## src/rtl/icache_refill_pkg.sv

```systemverilog
// Shared AXI read-channel constants, refill FSM state encoding and burst geometry helpers.
package icache_refill_pkg;

    typedef enum logic [2:0] {
        ST_IDLE  = 3'd0,
        ST_ADDR  = 3'd1,
        ST_DATA  = 3'd2,
        ST_RESP  = 3'd3,
        ST_DRAIN = 3'd4
    } state_e;

    localparam logic [1:0] AXI_BURST_INCR = 2'b01;
    localparam logic [1:0] AXI_RESP_OKAY  = 2'b00;
    localparam logic [1:0] AXI_RESP_SLV   = 2'b10;
    localparam logic [1:0] AXI_RESP_DEC   = 2'b11;

    function automatic int unsigned refill_beats(int unsigned line_bytes, int unsigned data_w);
        return (line_bytes * 8) / data_w;
    endfunction

    function automatic logic axi_resp_is_err(logic [1:0] resp);
        return (resp == AXI_RESP_SLV) || (resp == AXI_RESP_DEC);
    endfunction

endpackage

```

## src/rtl/icache_refill.sv

```systemverilog
// Instruction-cache line refill engine: one INCR AXI read burst per miss, line assembled in flops.
module icache_refill
    import icache_refill_pkg::*;
#(
    parameter int unsigned AXI_ADDR_W = 64,
    parameter int unsigned AXI_ID_W   = 8,
    parameter int unsigned AXI_DATA_W = 64,
    parameter int unsigned LINE_BYTES = 32,
    parameter int unsigned REFILL_ID  = 0
) (
    input  logic                    aclk,
    input  logic                    arst,
    input  logic                    req_valid,
    output logic                    req_ready,
    input  logic [AXI_ADDR_W-1:0]   req_addr,
    input  logic                    flush,
    output logic                    resp_valid,
    input  logic                    resp_ready,
    output logic [AXI_ADDR_W-1:0]   resp_addr,
    output logic [LINE_BYTES*8-1:0] resp_data,
    output logic                    resp_err,
    output logic                    mst_arvalid,
    input  logic                    mst_arready,
    output logic [AXI_ADDR_W-1:0]   mst_araddr,
    output logic [7:0]              mst_arlen,
    output logic [2:0]              mst_arsize,
    output logic [1:0]              mst_arburst,
    output logic [AXI_ID_W-1:0]     mst_arid,
    output logic                    mst_arlock,
    output logic [3:0]              mst_arcache,
    output logic [2:0]              mst_arprot,
    output logic [3:0]              mst_arqos,
    output logic [3:0]              mst_arregion,
    input  logic                    mst_rvalid,
    output logic                    mst_rready,
    input  logic [AXI_ID_W-1:0]     mst_rid,
    input  logic [1:0]              mst_rresp,
    input  logic [AXI_DATA_W-1:0]   mst_rdata,
    input  logic                    mst_rlast
);

    localparam int unsigned BEATS = refill_beats(LINE_BYTES, AXI_DATA_W);
    localparam int unsigned CNT_W = $clog2(BEATS) + 1;
    localparam logic [AXI_ADDR_W-1:0] LINE_MASK = AXI_ADDR_W'(LINE_BYTES - 1);
    localparam logic [AXI_ID_W-1:0]   RID       = AXI_ID_W'(REFILL_ID);
    localparam logic [CNT_W-1:0]      LAST_CNT  = CNT_W'(BEATS - 1);

    state_e                          state_q, state_d;
    logic [AXI_ADDR_W-1:0]           addr_q, addr_d;
    logic [BEATS-1:0][AXI_DATA_W-1:0] line_q, line_d;
    logic [CNT_W-1:0]                cnt_q, cnt_d;
    logic                            err_q, err_d;
    logic                            discard_q, discard_d;
    logic                            final_beat;
    logic                            beat_err;
    logic                            drop_line;

    assign final_beat = (cnt_q == LAST_CNT);
    // rlast must coincide exactly with the final counted beat; either mismatch poisons the line
    assign beat_err   = axi_resp_is_err(mst_rresp) | (mst_rid != RID) | (mst_rlast != final_beat);
    assign drop_line  = discard_q | flush;

    assign mst_araddr   = addr_q;
    assign mst_arlen    = 8'(BEATS - 1);
    assign mst_arsize   = 3'($clog2(AXI_DATA_W / 8));
    assign mst_arburst  = AXI_BURST_INCR;
    assign mst_arid     = RID;
    assign mst_arlock   = 1'b0;
    assign mst_arcache  = 4'd0;
    assign mst_arprot   = 3'd0;
    assign mst_arqos    = 4'd0;
    assign mst_arregion = 4'd0;
    assign resp_addr    = addr_q;
    assign resp_data    = line_q;

    always_ff @(posedge aclk or posedge arst) begin
        if (arst) begin
            state_q   <= ST_IDLE;
            cnt_q     <= '0;
            err_q     <= 1'b0;
            discard_q <= 1'b0;
        end else begin
            state_q   <= state_d;
            cnt_q     <= cnt_d;
            err_q     <= err_d;
            discard_q <= discard_d;
        end
    end

    always_ff @(posedge aclk) begin
        addr_q <= addr_d;
        line_q <= line_d;
    end

    always_comb begin
        state_d     = state_q;
        addr_d      = addr_q;
        line_d      = line_q;
        cnt_d       = cnt_q;
        err_d       = err_q;
        discard_d   = discard_q;
        req_ready   = 1'b0;
        mst_arvalid = 1'b0;
        mst_rready  = 1'b0;
        resp_valid  = 1'b0;
        resp_err    = 1'b0;

        unique case (state_q)
            ST_IDLE: begin
                req_ready = 1'b1;
                if (req_valid) begin
                    addr_d    = req_addr & ~LINE_MASK;
                    cnt_d     = '0;
                    err_d     = 1'b0;
                    discard_d = 1'b0;
                    state_d   = ST_ADDR;
                end
            end
            ST_ADDR: begin
                mst_arvalid = 1'b1;
                if (flush) discard_d = 1'b1;
                if (mst_arready) state_d = ST_DATA;
            end
            ST_DATA: begin
                mst_rready = 1'b1;
                if (flush) discard_d = 1'b1;
                if (mst_rvalid) begin
                    for (int i = 0; i < int'(BEATS); i++) begin
                        if (cnt_q == CNT_W'(i)) line_d[i] = mst_rdata;
                    end
                    cnt_d = cnt_q + CNT_W'(1);
                    if (beat_err) err_d = 1'b1;
                    if (final_beat && !mst_rlast) begin
                        state_d = ST_DRAIN;
                    end else if (final_beat || mst_rlast) begin
                        state_d = drop_line ? ST_IDLE : ST_RESP;
                    end
                end
            end
            ST_DRAIN: begin
                // surplus beats are accepted and thrown away until the slave closes the burst
                mst_rready = 1'b1;
                if (flush) discard_d = 1'b1;
                if (mst_rvalid && mst_rlast) state_d = drop_line ? ST_IDLE : ST_RESP;
            end
            ST_RESP: begin
                resp_valid = 1'b1;
                resp_err   = err_q;
                if (resp_ready) state_d = ST_IDLE;
            end
            default: state_d = ST_IDLE;
        endcase
    end

endmodule

```

## config.mk

```make
export PLATFORM = asap7
export DESIGN_NAME = icache_refill
export DESIGN_NICKNAME = d
export VERILOG_FILES = /design/src/rtl/icache_refill_pkg.sv /design/src/rtl/icache_refill.sv
export SDC_FILE = /design/constraint.sdc
export NUM_CORES = 1
export LEC_CHECK = 0
export ABC_AREA = 0
export BUFFER_PORTS_ARGS = -buffer_cell BUFx2_ASAP7_75t_R
export CORE_MARGIN = 1
export CORE_UTILIZATION = 51
export CORNER = BC
export DETAILED_ROUTE_END_ITERATION = 8
export PLACE_DENSITY_LB_ADDON = 0.08
export SLEW_MARGIN = 20
export SYNTH_ARGS = -nofsm -noshare
export SYNTH_HDL_FRONTEND = slang
export SYNTH_SLANG_ARGS = --single-unit
export TNS_END_PERCENT = 100
```

## constraint.sdc

```tcl
# times in ps, capacitances in fF
create_clock -name aclk -period 280 [get_ports aclk]
set_input_delay 14 -clock aclk [delete_from_list [all_inputs] [get_ports aclk]]
set_output_delay 14 -clock aclk [all_outputs]
set_load 3 [all_outputs]
```

---- Word level (Yosys, flattened, before mapping) ----
Index checks and enable logic that the tools add are counted.
storage, ports and cells
  register bits ........................... 323
  input port bits ......................... 146
  output and inout bits ................... 426
  logic and storage cells ................. 75
cells by class
  $add $sub $neg .......................... 1
  equal/unequal tests ..................... 18
  multiplexer cells ....................... 23
  bitwise gates (word level) .............. 3
  reductions and logical operators ........ 21
operators with widths
  kind                   number
  $mux W3                9
  $reduce_and A3 Y1      6
  $pmux W3 S5            1
  $eq A3 B2 Y1 const B   4
  $ne A2 B2 Y1 const B   6
  $mux W1                9
  $reduce_bool A8 Y1     1
  $eq A3 B1 Y1 const B   2
  $logic_not A3 Y1       2
  $pmux W3 S2            1
  $reduce_and A6 Y1      1
  $eq A2 B2 Y1 const B   2
  $pmux W1 S2            2
  $reduce_and A4 Y1      1
  $reduce_bool A2 Y1     2
  $add A3 B1 Y3 const B  1
  $eq A3 B3 Y1 const B   1
  $ne A3 B3 Y1 const B   1
  $or A1 B1 Y1           3
  $reduce_or A3 Y1       1
  $logic_and A1 B1 Y1    2
  $logic_or A1 B1 Y1     2
  $mux W2                1
  $ne A2 B1 Y1 const B   1
  4 further kinds        4

---- Depth between registers and ports, before layout ----
Gate-level depths: netlist of the first run.
  depth after elaboration ................. 7
  gate-level depth with buffers ........... 9
  mapped depth without buffers ............ 5

---- Worst setup path after synthesis of the first run ----
Ideal clock, no wire load.
  kind .................................... register to register
  from .................................... register state_q[0]
  to ...................................... register line_q (netlist bit resp_data[135])
  library setup time ...................... 15.0 ps
  data arrival time ....................... 196.7 ps
  data required time ...................... 265.0 ps
  slack ................................... 68.3 ps
  stages on the path, launching flop included .. 9
  path buffers ............................ 3
  clock period less this slack ............ 211.7 ps
  cells stage by stage .................... DFFASRHQNx1 -> BUFx6f -> INVx2 -> OR3x1 -> OR5x1 -> BUFx6f -> BUFx12f -> NAND2x1 -> OA21x2
between the ends
  longest elaborated chain between the ends .. 2
RTL lines
  element                             line                  text
  start: declaration                  icache_refill.sv:48   state_e state_q, state_d;
  start signal: assignment            icache_refill.sv:83   state_q <= state_d;
  $eq A3 B2 Y1                        icache_refill.sv:108  unique case (state_q)
  $reduce_and A3 Y1 (no source line)  -
  end signal: assignment              icache_refill.sv:92   line_q <= line_d;
  end: declaration                    icache_refill.sv:50   logic [BEATS-1:0][AXI_DATA_W-1:0] line_q, line_d;
No other way between the ends.
A chain may end at the register's enable or synchronous reset.

---- Worst setup path after layout of the first run ----
  from .................................... register state_q[2]
  to ...................................... output port req_ready
between the ends
  longest elaborated chain between the ends .. 2
RTL lines
  element           line                  text
  $logic_not A3 Y1  icache_refill.sv:108
  $mux W1           icache_refill.sv:108
  end: declaration  icache_refill.sv:14   output logic req_ready,
No other way between the ends.

==> reports/metrics.yaml, run 1 <==
synth:
  yosys.area.top_type: "DFFHQNx1"
  synth_cell_types: 32
  ys_ff_latch: 323
  ys.flop_type: "DFFHQNx1"
  syn_avg_cell_area_um2: 0.123
  async_flop_share_pct: 2.48
  seq_area_frac_synth_pct: 50.2
  ys_top_cells_by_area: "DFFHQNx1 (49%), AO21x1 (12%), INVx1 (7.5%)"
  synth.cell_area_um2: 189
  yosysWarnings: 1
  yosysTopAreaCellShare_pct: 48.6
  synthCells: 1534
floorplanning:
  die_x_um: 21.3
  fp.dieArea_um2: 452
  start_util_pct: 51.3
  core-area_um2: 369
  row_count: 71
  ioPinCount: 572
  dieHeight_um: 21.3
setup_path:
  path_max_fanout: 62
  cpMaxStageDelayCell: "DFFASRHQNx1"
  critical_path_class: "flop to output pin"
  required_ps: 266
  ff2ff_setup_slack_ps: 29
  crit_arrival_ps: 255
  worstPathCellList: "BUFx3 > AND3x1 > BUFx4 > BUFx2"
  crit_start: "state_q[2]$_DFFE_PP0P_"
  r2r-start: "state_q[1]$_DFFE_PP0P_"
  slowest_delay_ps: 46
  startpoint_type: "flop"
  endpoint_kind: "output pin"
layout:
  nets: 2689
  n_antenna_cell: 0
  final_cell_mix: "BUFx2 (1104), INVx1 (325), DFFHQNx1 (315), AO21x1 (256), NOR2x1 (129)"
  fin_util_pct: 72.9
  drive_above_1_share_pct: 49.3
  area_growth_pct: 42.0
  final_common_cell: "BUFx2"
grt:
  grt-ovfl-total: 0
  grt_first_pass_wirelength_mm: 7.74
  grt_pass1_vias: 15500
  grt_max_degree: 74
  grt.total_usage_pct: 13.1
placement:
  numPortBuffers: 518
  dp_hpwl_mm: 3.39
  gp_congestion: 0.600
worst_hold_path:
  worstHoldStart: "req_addr[12]"
  hold_path.class: "input port to flop"
job:
  maxCapViolCount: 0
timing:
  fin_crit_sh_pct: 96.1
  maxSlewViolCount: 0
  clock_skew_ps: 3.70
  rsz0062_at_grt: "false"
  fin_tns_setup_ps: 0
  fmax_mhz: 3720
  period_needed_ps: 269
  hold_viol: 0
  tightest_slew_ps: 152
  setup_viol: 0
  slew_headroom_pct: 52.5
outcome:
  status: "complete, no violations"
clocking:
  cts.sinks: 323
  clk_pin_slew_ps: 12
  clkLatencyLatePin_ps: 69
  cts_setup_buffers: 0
  root_buffer: "BUFx4"
  cts_made_buffers: 38
  cts_max_path_buffers: 3
  htree_levels: 2
  cts_tree: "done"
route:
  ant_nets: 0
  drt-total-wl_mm: 5.37
  wl_per_cell_um: 1.98
  drt-pass1-iter-count: 4
  via_per_inst: 6.17
  post-route-drc-count: 0
  drtIter0Drc: 300
  vias: 16700
power_and_ir_drop:
  ir_drop_mv: 8.17
  power.leakage_nw: 159
  p_per_area_nw_per_um2: 37400
[what timing repair did]
item                                    CTS  global route
resized for setup                         0             1
endpoints found under the hold margin   331            41
hold buffers                            430           138
endpoints found under the setup margin    0             1
[report_power, final]
part           leakage, nW  switching, mW  internal [mW]
logic                  102           2.54           2.38
registers             49.3          0.482           3.26
clock network         7.29          0.611          0.757
total                  159           3.64           6.40
[area by class of cell]
cell class	instances	area (um2)
clock inverters	2	0.160
fillers	1792	99.9
multi-input cells	685	61.7
inverters	329	14.5
well taps	142	4.14
tie cells	55	2.41
flip-flops and latches	323	94.9
repair buffers	1111	82.1
clock buffers	65	8.82
[kinds of logic after synthesis]
logic type                count (synthesis)  synth area share, %
and+or+nand+nor                         350                 16.3
buffers and inverters                   524                 17.2
DFF                                     323                 50.2
xor gates and xnor gates                  1               0.0848
other                                     2               0.0463
AOI/OAI and AO/OA                       334                 16.2
[flip-flops by register name (all words and copies together) (netlist names)]
name / cells
resp_data: 256
mst_araddr: 59
cnt_q: 3
discard_q: 1
err_q: 1
state_q: 3
[worst max-delay path: cells and delay by family (launching register included)]
kind,cells,cell delay (ps)
buffers and inverters,3,93
DFF,1,46
and+or+nand+nor,1,21
[stage by stage]
stage | hold slack, ps | setup slack [ps] | total power, mW | area [um2] | cells
3_3_place_gp | 25.8 | 42.7 | 8.06 | 218 | 2077
3_5_place_dp | 26.0 | 40.6 | 8.08 | 218 | 2077
6_report | 3.42 | 11.0 | 10.0 | 269 | 2712
2_1_floorplan | 11.3 | 68.3 | 6.93 | 191 | 1587
5_1_grt | 1.12 | 2.25 | 10.3 | 269 | 2712
4_1_cts | -37.3 | 12.5 | 9.84 | 259 | 2574
[synthesized netlist by cell type, drive strengths merged, types with 2 or more instances]
library cell / n
OR3: 6
DFFHQN: 315
AND2: 6
OA21: 71
BUF: 195
NOR2: 129
AND4: 4
INV: 329
AO21: 256
AND3: 128
OR4: 3
OA211: 2
NAND2: 70
OR5: 2
DFFASRHQN: 8
[final timing paths]
check	to	cells past startpoint
setup / recovery	req_ready	4
hold / removal	mst_araddr[12]$_DFFE_PP_	6
setup reg to reg	resp_data[17]$_DFFE_PP_	8
hold reg to reg	resp_data[231]$_DFFE_PP_	2
max in group asynchronous	discard_q$_DFFE_PP0P_	7
min in group asynchronous	err_q$_DFFE_PP0P_	7
[per-layer routing]
| layer | vias to the layer above | routed length [um] | GRT usage [%] |
|---|---|---|---|
| M6 | 0 | 0 | 0 |
| M2 | 8437 | 1780 | 27.2 |
| M1 | 6561 | - | - |
| M4 | 379 | 748 | 6.44 |
| M7 | - | 0 | 0 |
| M5 | 2 | 279 | 4.41 |
| M3 | 1364 | 2560 | 26.1 |
(Power assumes the default switching activity.)
==> run 2, diff against run 1 <==
- PLACE_DENSITY: unset -> 0.89
- PLACE_DENSITY_LB_ADDON: 0.08 -> unset
==> reports/metrics.yaml, run 2 (synthesized netlist as in run 1, its figures left out) <==
setup_path:
  crit_arrival_ps: 331  # +76 ps
  crit_top_cell: "AND4x2"
  required_ps: 346  # +80 ps
  startpoint_type: "flop"
  cpMaxStageDelayCell: "DFFASRHQNx1"
  critPathTopFamily: "simple AND/OR/NAND/NOR gates"
  critical_path_class: "flop to flop"
  path_max_fanout: 44  # -29%
  worstPathCellList: "INVx3 > AND4x2 > AND4x2 > BUFx6f > NOR2x1 > AO21x1 > BUFx2"
  critPathBufInv: 3  # unchanged
  endpoint_kind: "flop"
  slowest_delay_ps: 64  # +19 ps
placement:
  dp_hpwl_mm: 3.45  # +1.9%
  dp_cells: 2082  # +0.24%
  place_area_um2: 218  # about the same
  numPortBuffers: 518  # unchanged
  pre_cts_slack_ps: 38.1  # -2.55 ps
  gp_congestion: 0.614  # +2.3%
timing:
  clock_skew_ps: 4.14  # +0.437 ps
  fin_tns_setup_ps: 0  # unchanged
  finalWorstSetupSlack_ps: 15.2  # +4.16 ps
  fin_crit_sh_pct: 94.6  # -1.5 points
  maxSlewViolCount: 0  # unchanged
  fmax_mhz: 3780  # +1.6%
  rsz0062_at_grt: "false"
  setup_viol: 0  # unchanged
  tightest_slew_ps: 148  # -3.88 ps
  slew_headroom_pct: 53.7  # +1.2 points
  period_needed_ps: 265  # -4.16 ps
  worst_hold_slack_ps: 4.26  # +0.840 ps
  hold_viol: 0  # unchanged
grt:
  grt_max_degree: 66  # -11%
  grt.total_usage_pct: 15.2  # +2.2 points
  grt_pass1_vias: 16700  # +7.3%
  grt_first_pass_wirelength_mm: 8.89  # +15%
  grt-ovfl-total: 0  # unchanged
power_and_ir_drop:
  comb_power_share_pct: 49.1  # about the same
  clockPowerShare_pct: 14.0  # +0.4 points
  power.internal_mw: 6.45  # +0.75%
  p_switching_mw: 3.82  # +4.9%
  pwr-share-seq_pct: 36.9  # -0.4 points
  swShare_pct: 37.2  # +0.95 points
  ir_drop_mv: 9.69  # +19%
  p_per_area_nw_per_um2: 38100  # +2.0%
  finalPower_mw: 10.3  # +2.3%
  power.leakage_nw: 160  # +0.44%
layout:
  largest_reg_flops: 256  # unchanged
  layout.cells.non_filler: 2720  # +0.29%
  area_growth_pct: 42.4
  final_cell_mix: "BUFx2 (1106), INVx1 (326), DFFHQNx1 (315), AO21x1 (256), NOR2x1 (129)"
  n_antenna_cell: 0  # unchanged
  post-route-cell-area_um2: 269  # +0.29%
  final_common_cell: "BUFx2"
  drive_above_1_share_pct: 49.5  # +0.12 points
  nets: 2700  # +0.41%
  fin_util_pct: 73.1  # +0.21 points
job:
  maxCapViolCount: 0  # unchanged
floorplanning:
  row_count: 71  # unchanged
  die_x_um: 21.3  # unchanged
  start_util_pct: 51.3  # unchanged
  dieHeight_um: 21.3  # unchanged
  fp.dieArea_um2: 452  # unchanged
  core-area_um2: 369  # unchanged
  ioPinCount: 572  # unchanged
clocking:
  root_buffer: "BUFx4"
  htree_levels: 2  # unchanged
  cts_made_buffers: 37  # -2.6%
  clk_pin_slew_ps: 12  # about the same
  cts_max_path_buffers: 3  # unchanged
  cts.sinks: 323  # unchanged
  clkLatencyLatePin_ps: 72  # +3 ps
  cts_tree: "done"
route:
  drt-pass1-iter-count: 4  # unchanged
  dr_wl_m4_um: 971  # +30%
  drt-total-wl_mm: 6.29  # +17%
  wl_m3_mm: 3.14  # +23%
  drtIter0Drc: 364  # +21%
  post-route-drc-count: 0  # unchanged
  ant_nets: 0  # unchanged
  via_per_inst: 6.60  # +7.0%
  m2Wirelength_mm: 1.75  # -1.6%
  vias: 18000  # +7.3%
  wl_per_cell_um: 2.31  # +17%
outcome:
  status: "complete, no violations"
worst_hold_path:
  hold_path.class: "input port to flop"
## run 2: cell count changes in the layout (fill, tap and decap cells not counted)
cell / previous run / this run
INVx2: 3 / 2
INVx4: 1 / 0
INVx1: 325 / 326
BUFx4f: 7 / 6
INVx3: 2 / 4
BUFx2: 1104 / 1106
BUFx3: 17 / 24
BUFx8: 34 / 32
BUFx24: 1 / 2
## run 2: final cells by class
class                           count  area [um2]
Fill cell                        1247        99.1
Sequential cell                   323        94.9
Timing Repair Buffer             1123        82.7
Multi-Input combinational cell    685        61.7
Inverter                          329        14.4
Clock buffer                       60        8.97
Tap cell                          142        4.14
Tie cell                           55        2.41
Clock inverter                      3       0.219
## run 2: worst paths after layout
kind / from / to / slack [ps] / depth (start not counted)
max: state_q[1]$_DFFE_PP0P_ / resp_data[80]$_DFFE_PP_ / 15 / 7
min: mst_arready / state_q[0]$_DFFE_PP0P_ / 4 / 5
max reg2reg: state_q[1]$_DFFE_PP0P_ / resp_data[80]$_DFFE_PP_ / 15 / 7
min reg2reg: resp_data[154]$_DFFE_PP_ / resp_data[154]$_DFFE_PP_ / 45 / 2
max in group asynchronous: arst / cnt_q[0]$_DFFE_PP0P_ / 258 / 7
min in group asynchronous: arst / state_q[1]$_DFFE_PP0P_ / 6 / 7
## run 2: power groups by stage
| stage | Combinational [mW] | Sequential [mW] | Clock, mW |
|---|---|---|---|
| 2_1_floorplan | 3.20 | 3.73 | 0 |
| 4_1_cts | 4.73 | 3.75 | 1.41 |
| 3_3_place_gp | 4.24 | 3.79 | 0 |
| 5_1_grt | 5.19 | 3.82 | 1.48 |
| 3_5_place_dp | 4.28 | 3.80 | 0 |
| 6_report | 5.04 | 3.79 | 1.43 |
## run 2: per-layer routing
layer	global-route usage [%]	part of all wire [%]	up-vias
M1	-	-	6580
M2	29.2	28	9015
M3	32.7	50	1907
M4	6.51	15	454
M5	5.79	6.8	4
M6	0	0	2
M7	0	0.016	-
## run 2: worst reg2reg max path, stage by stage, from the launching register on
cell	delay [ps]
DFFASRHQNx1	64
INVx3	18
AND4x2	38
AND4x2	40
BUFx6f	31
NOR2x1	36
AO21x1	18
BUFx2	14
## run 2: timing repair
item / CTS / global route
endpoints found under the hold margin: 331 / 40
setup buffers: 0 / 0
resized for setup: 0 / 0
hold buffers: 433 / 142
==> run 3, diff against run 2 <==
--- a/config.mk
+++ b/config.mk
@@ -10,6 +10,6 @@
 export CORE_MARGIN = 1
-export CORE_UTILIZATION = 51
+export CORE_UTILIZATION = 54
 export CORNER = BC
 export DETAILED_ROUTE_END_ITERATION = 8
-export PLACE_DENSITY = 0.89
+export PLACE_DENSITY = 0.93
 export SLEW_MARGIN = 20
==> constraint.sdc (replaced) <==
# times in ps, capacitances in fF
create_clock -name aclk -period 330 [get_ports aclk]
set_input_delay 16.5 -clock aclk [delete_from_list [all_inputs] [get_ports aclk]]
set_output_delay 16.5 -clock aclk [all_outputs]
set_load 5 [all_outputs]
==> reports/metrics.yaml, run 3 (synthesized netlist as in run 1, its figures left out) <==
outcome:
  status: "complete, no violations"
placement:
  gp_congestion: 0.629  # +2.4%
  place_area_um2: 218  # about the same
  numPortBuffers: 518  # unchanged
  dp_hpwl_mm: 3.45  # -0.10%
grt:
  grt.total_usage_pct: 16.7  # +1.5 points
  grt_pass1_vias: 17000  # +1.8%
  grt-ovfl-total: 0  # unchanged
  grt_first_pass_wirelength_mm: 9.17  # +3.1%
  grt_max_degree: 66  # unchanged
route:
  m2Wirelength_mm: 1.71  # -2.7%
  ant_nets: 0  # unchanged
  drtIter0Drc: 321  # -12%
  drt-total-wl_mm: 6.49  # +3.1%
  wl_m3_mm: 3.33  # +6.1%
  post-route-drc-count: 0  # unchanged
  vias: 18200  # +1.5%
  via_per_inst: 6.84  # +3.6%
  wl_per_cell_um: 2.43  # +5.2%
  drt-pass1-iter-count: 4  # unchanged
  dr_wl_m4_um: 997  # +2.7%
layout:
  largest_reg_flops: 256  # unchanged
  final_common_cell: "BUFx2"
  drive_above_1_share_pct: 48.5  # -0.96 points
  post-route-cell-area_um2: 266  # -1.3%
  nFillCells: 1039  # -17%
  n_antenna_cell: 0  # unchanged
  final_cell_mix: "BUFx2 (1054), INVx1 (325), DFFHQNx1 (315), AO21x1 (256), NOR2x1 (129)"
  nets: 2647  # -2.0%
  area_growth_pct: 40.6
setup_path:
  crit_start: "state_q[0]$_DFFE_PP0P_"
  cpMaxStageDelayCell: "OR5x2"
  crit_arrival_ps: 360  # +29 ps
  worstPathCellList: "INVx2 > OR3x1 > OR5x2 > BUFx6f > NAND2x1 > OA21x2 > BUFx2"
  startpoint_type: "flop"
  critical_path_class: "flop to flop"
  endpoint_kind: "flop"
  slowest_delay_ps: 72  # +8 ps
  r2r-start: "state_q[0]$_DFFE_PP0P_"
  required_ps: 392  # +45 ps
  path_max_fanout: 24  # -45%
timing:
  hold_viol: 0  # unchanged
  setup_viol: 0  # unchanged
  fmax_mhz: 3350  # -11%
  slew_headroom_pct: 45.4  # -8.3 points
  rsz0062_at_grt: "false"
  maxSlewViolCount: 0  # unchanged
  clock_skew_ps: 5.96  # +1.82 ps
  tightest_slew_ps: 175  # +26.5 ps
  fin_crit_sh_pct: 90.4  # -4.1 points
  period_needed_ps: 298  # +33.7 ps
  fin_tns_setup_ps: 0  # unchanged
power_and_ir_drop:
  power.leakage_nw: 158  # -0.98%
  p_per_area_nw_per_um2: 34800  # -8.6%
  finalPower_mw: 9.26  # -9.8%
  ir_drop_mv: 8.83  # -8.8%
floorplanning:
  fp.dieArea_um2: 429  # -5.0%
  ioPinCount: 572  # unchanged
  dieHeight_um: 20.7  # -2.5%
  row_count: 69  # -2.8%
  start_util_pct: 54.3  # +3.0 points
  die_x_um: 20.7  # -2.5%
  core-area_um2: 348  # -5.5%
worst_hold_path:
  worstHoldStart: "req_addr[49]"
  hold_path.class: "input port to flop"
job:
  maxCapViolCount: 0  # unchanged
clocking:
  cts_tree: "done"
  cts_made_buffers: 37  # unchanged
  clk_pin_slew_ps: 12  # about the same
  cts.sinks: 323  # unchanged
  cts_setup_buffers: 0  # unchanged
  htree_levels: 2  # unchanged
  cts_max_path_buffers: 3  # unchanged
  root_buffer: "BUFx4"
  cts_resized: 0  # unchanged
  clkLatencyLatePin_ps: 71  # about the same
run 3: cell count changes in the layout (fill, tap and decap cells not counted), sizes merged:
cell,before,now
BUF,1183,1135
INV,332,330
run 3: path summary, 6_finish.rpt:
kind                                       endpoint  slack (ps)  depth (start not counted)
min                        mst_araddr[49]$_DFFE_PP_           4                          6
max reg2reg                resp_data[139]$_DFFE_PP_          32                          7
max                        resp_data[139]$_DFFE_PP_          32                          7
min in group asynchronous    state_q[1]$_DFFE_PP0P_           8                          7
max in group asynchronous      cnt_q[2]$_DFFE_PP0P_         306                          7
min reg2reg                resp_data[196]$_DFFE_PP_          45                          2
run 3: metrics by stage:
step	utilization (%)	hold WS, ps	cells	worst slack, ps
final	76.4	4.48	2666	31.5
after global routing	76.4	0.192	2666	31.8
after CTS	74.4	-34.4	2570	43.4
after detailed placement	62.7	27.5	2075	55.0
after global placement	62.7	25.9	2075	59.1
after floorplan	-	13.8	1587	118
run 3: repair_timing:
item,CTS,global route
endpoints found under the setup margin,0,0
hold endpoints to repair,331,43
hold buffers,429,96
run 3: critical path: cells and delay by family, from the launching register on:
family / cells / cell delay [ps]
buffers and inverters: 3 / 67
DFF: 1 / 66
AOI/OAI and AO/OA: 1 / 17
and+or+nand+nor: 3 / 120
run 3: layout make-up:
type | count | area [um2] | area share, %
Tie cell | 55 | 2.41 | 0.905
Sequential cell | 323 | 94.9 | 35.7
Clock buffer | 65 | 9.51 | 3.57
Clock inverter | 1 | 0.0729 | 0.0274
Timing Repair Buffer | 1070 | 78.9 | 29.7
Multi-Input combinational cell | 685 | 61.7 | 23.2
Tap cell | 138 | 4.02 | 1.51
Inverter | 329 | 14.5 | 5.44
run 3: layer usage:
| metal | global-route usage [%] | share of wire (%) | up-vias |
|---|---|---|---|
| M7 | 0.209 | 0.12 | - |
| M6 | 0.0145 | 0.015 | 8 |
| M5 | 6.45 | 6.9 | 10 |
| M4 | 7.12 | 15 | 494 |
| M3 | 37.2 | 51 | 2029 |
| M2 | 30.4 | 26 | 9214 |
| M1 | - | - | 6477 |
run 3: report_power, final:
group	leakage (nW)	internal [mW]	switching, mW
clock network	7.97	0.704	0.550
registers	49.3	2.76	0.475
logic	101	1.94	2.82
total	158	5.41	3.85
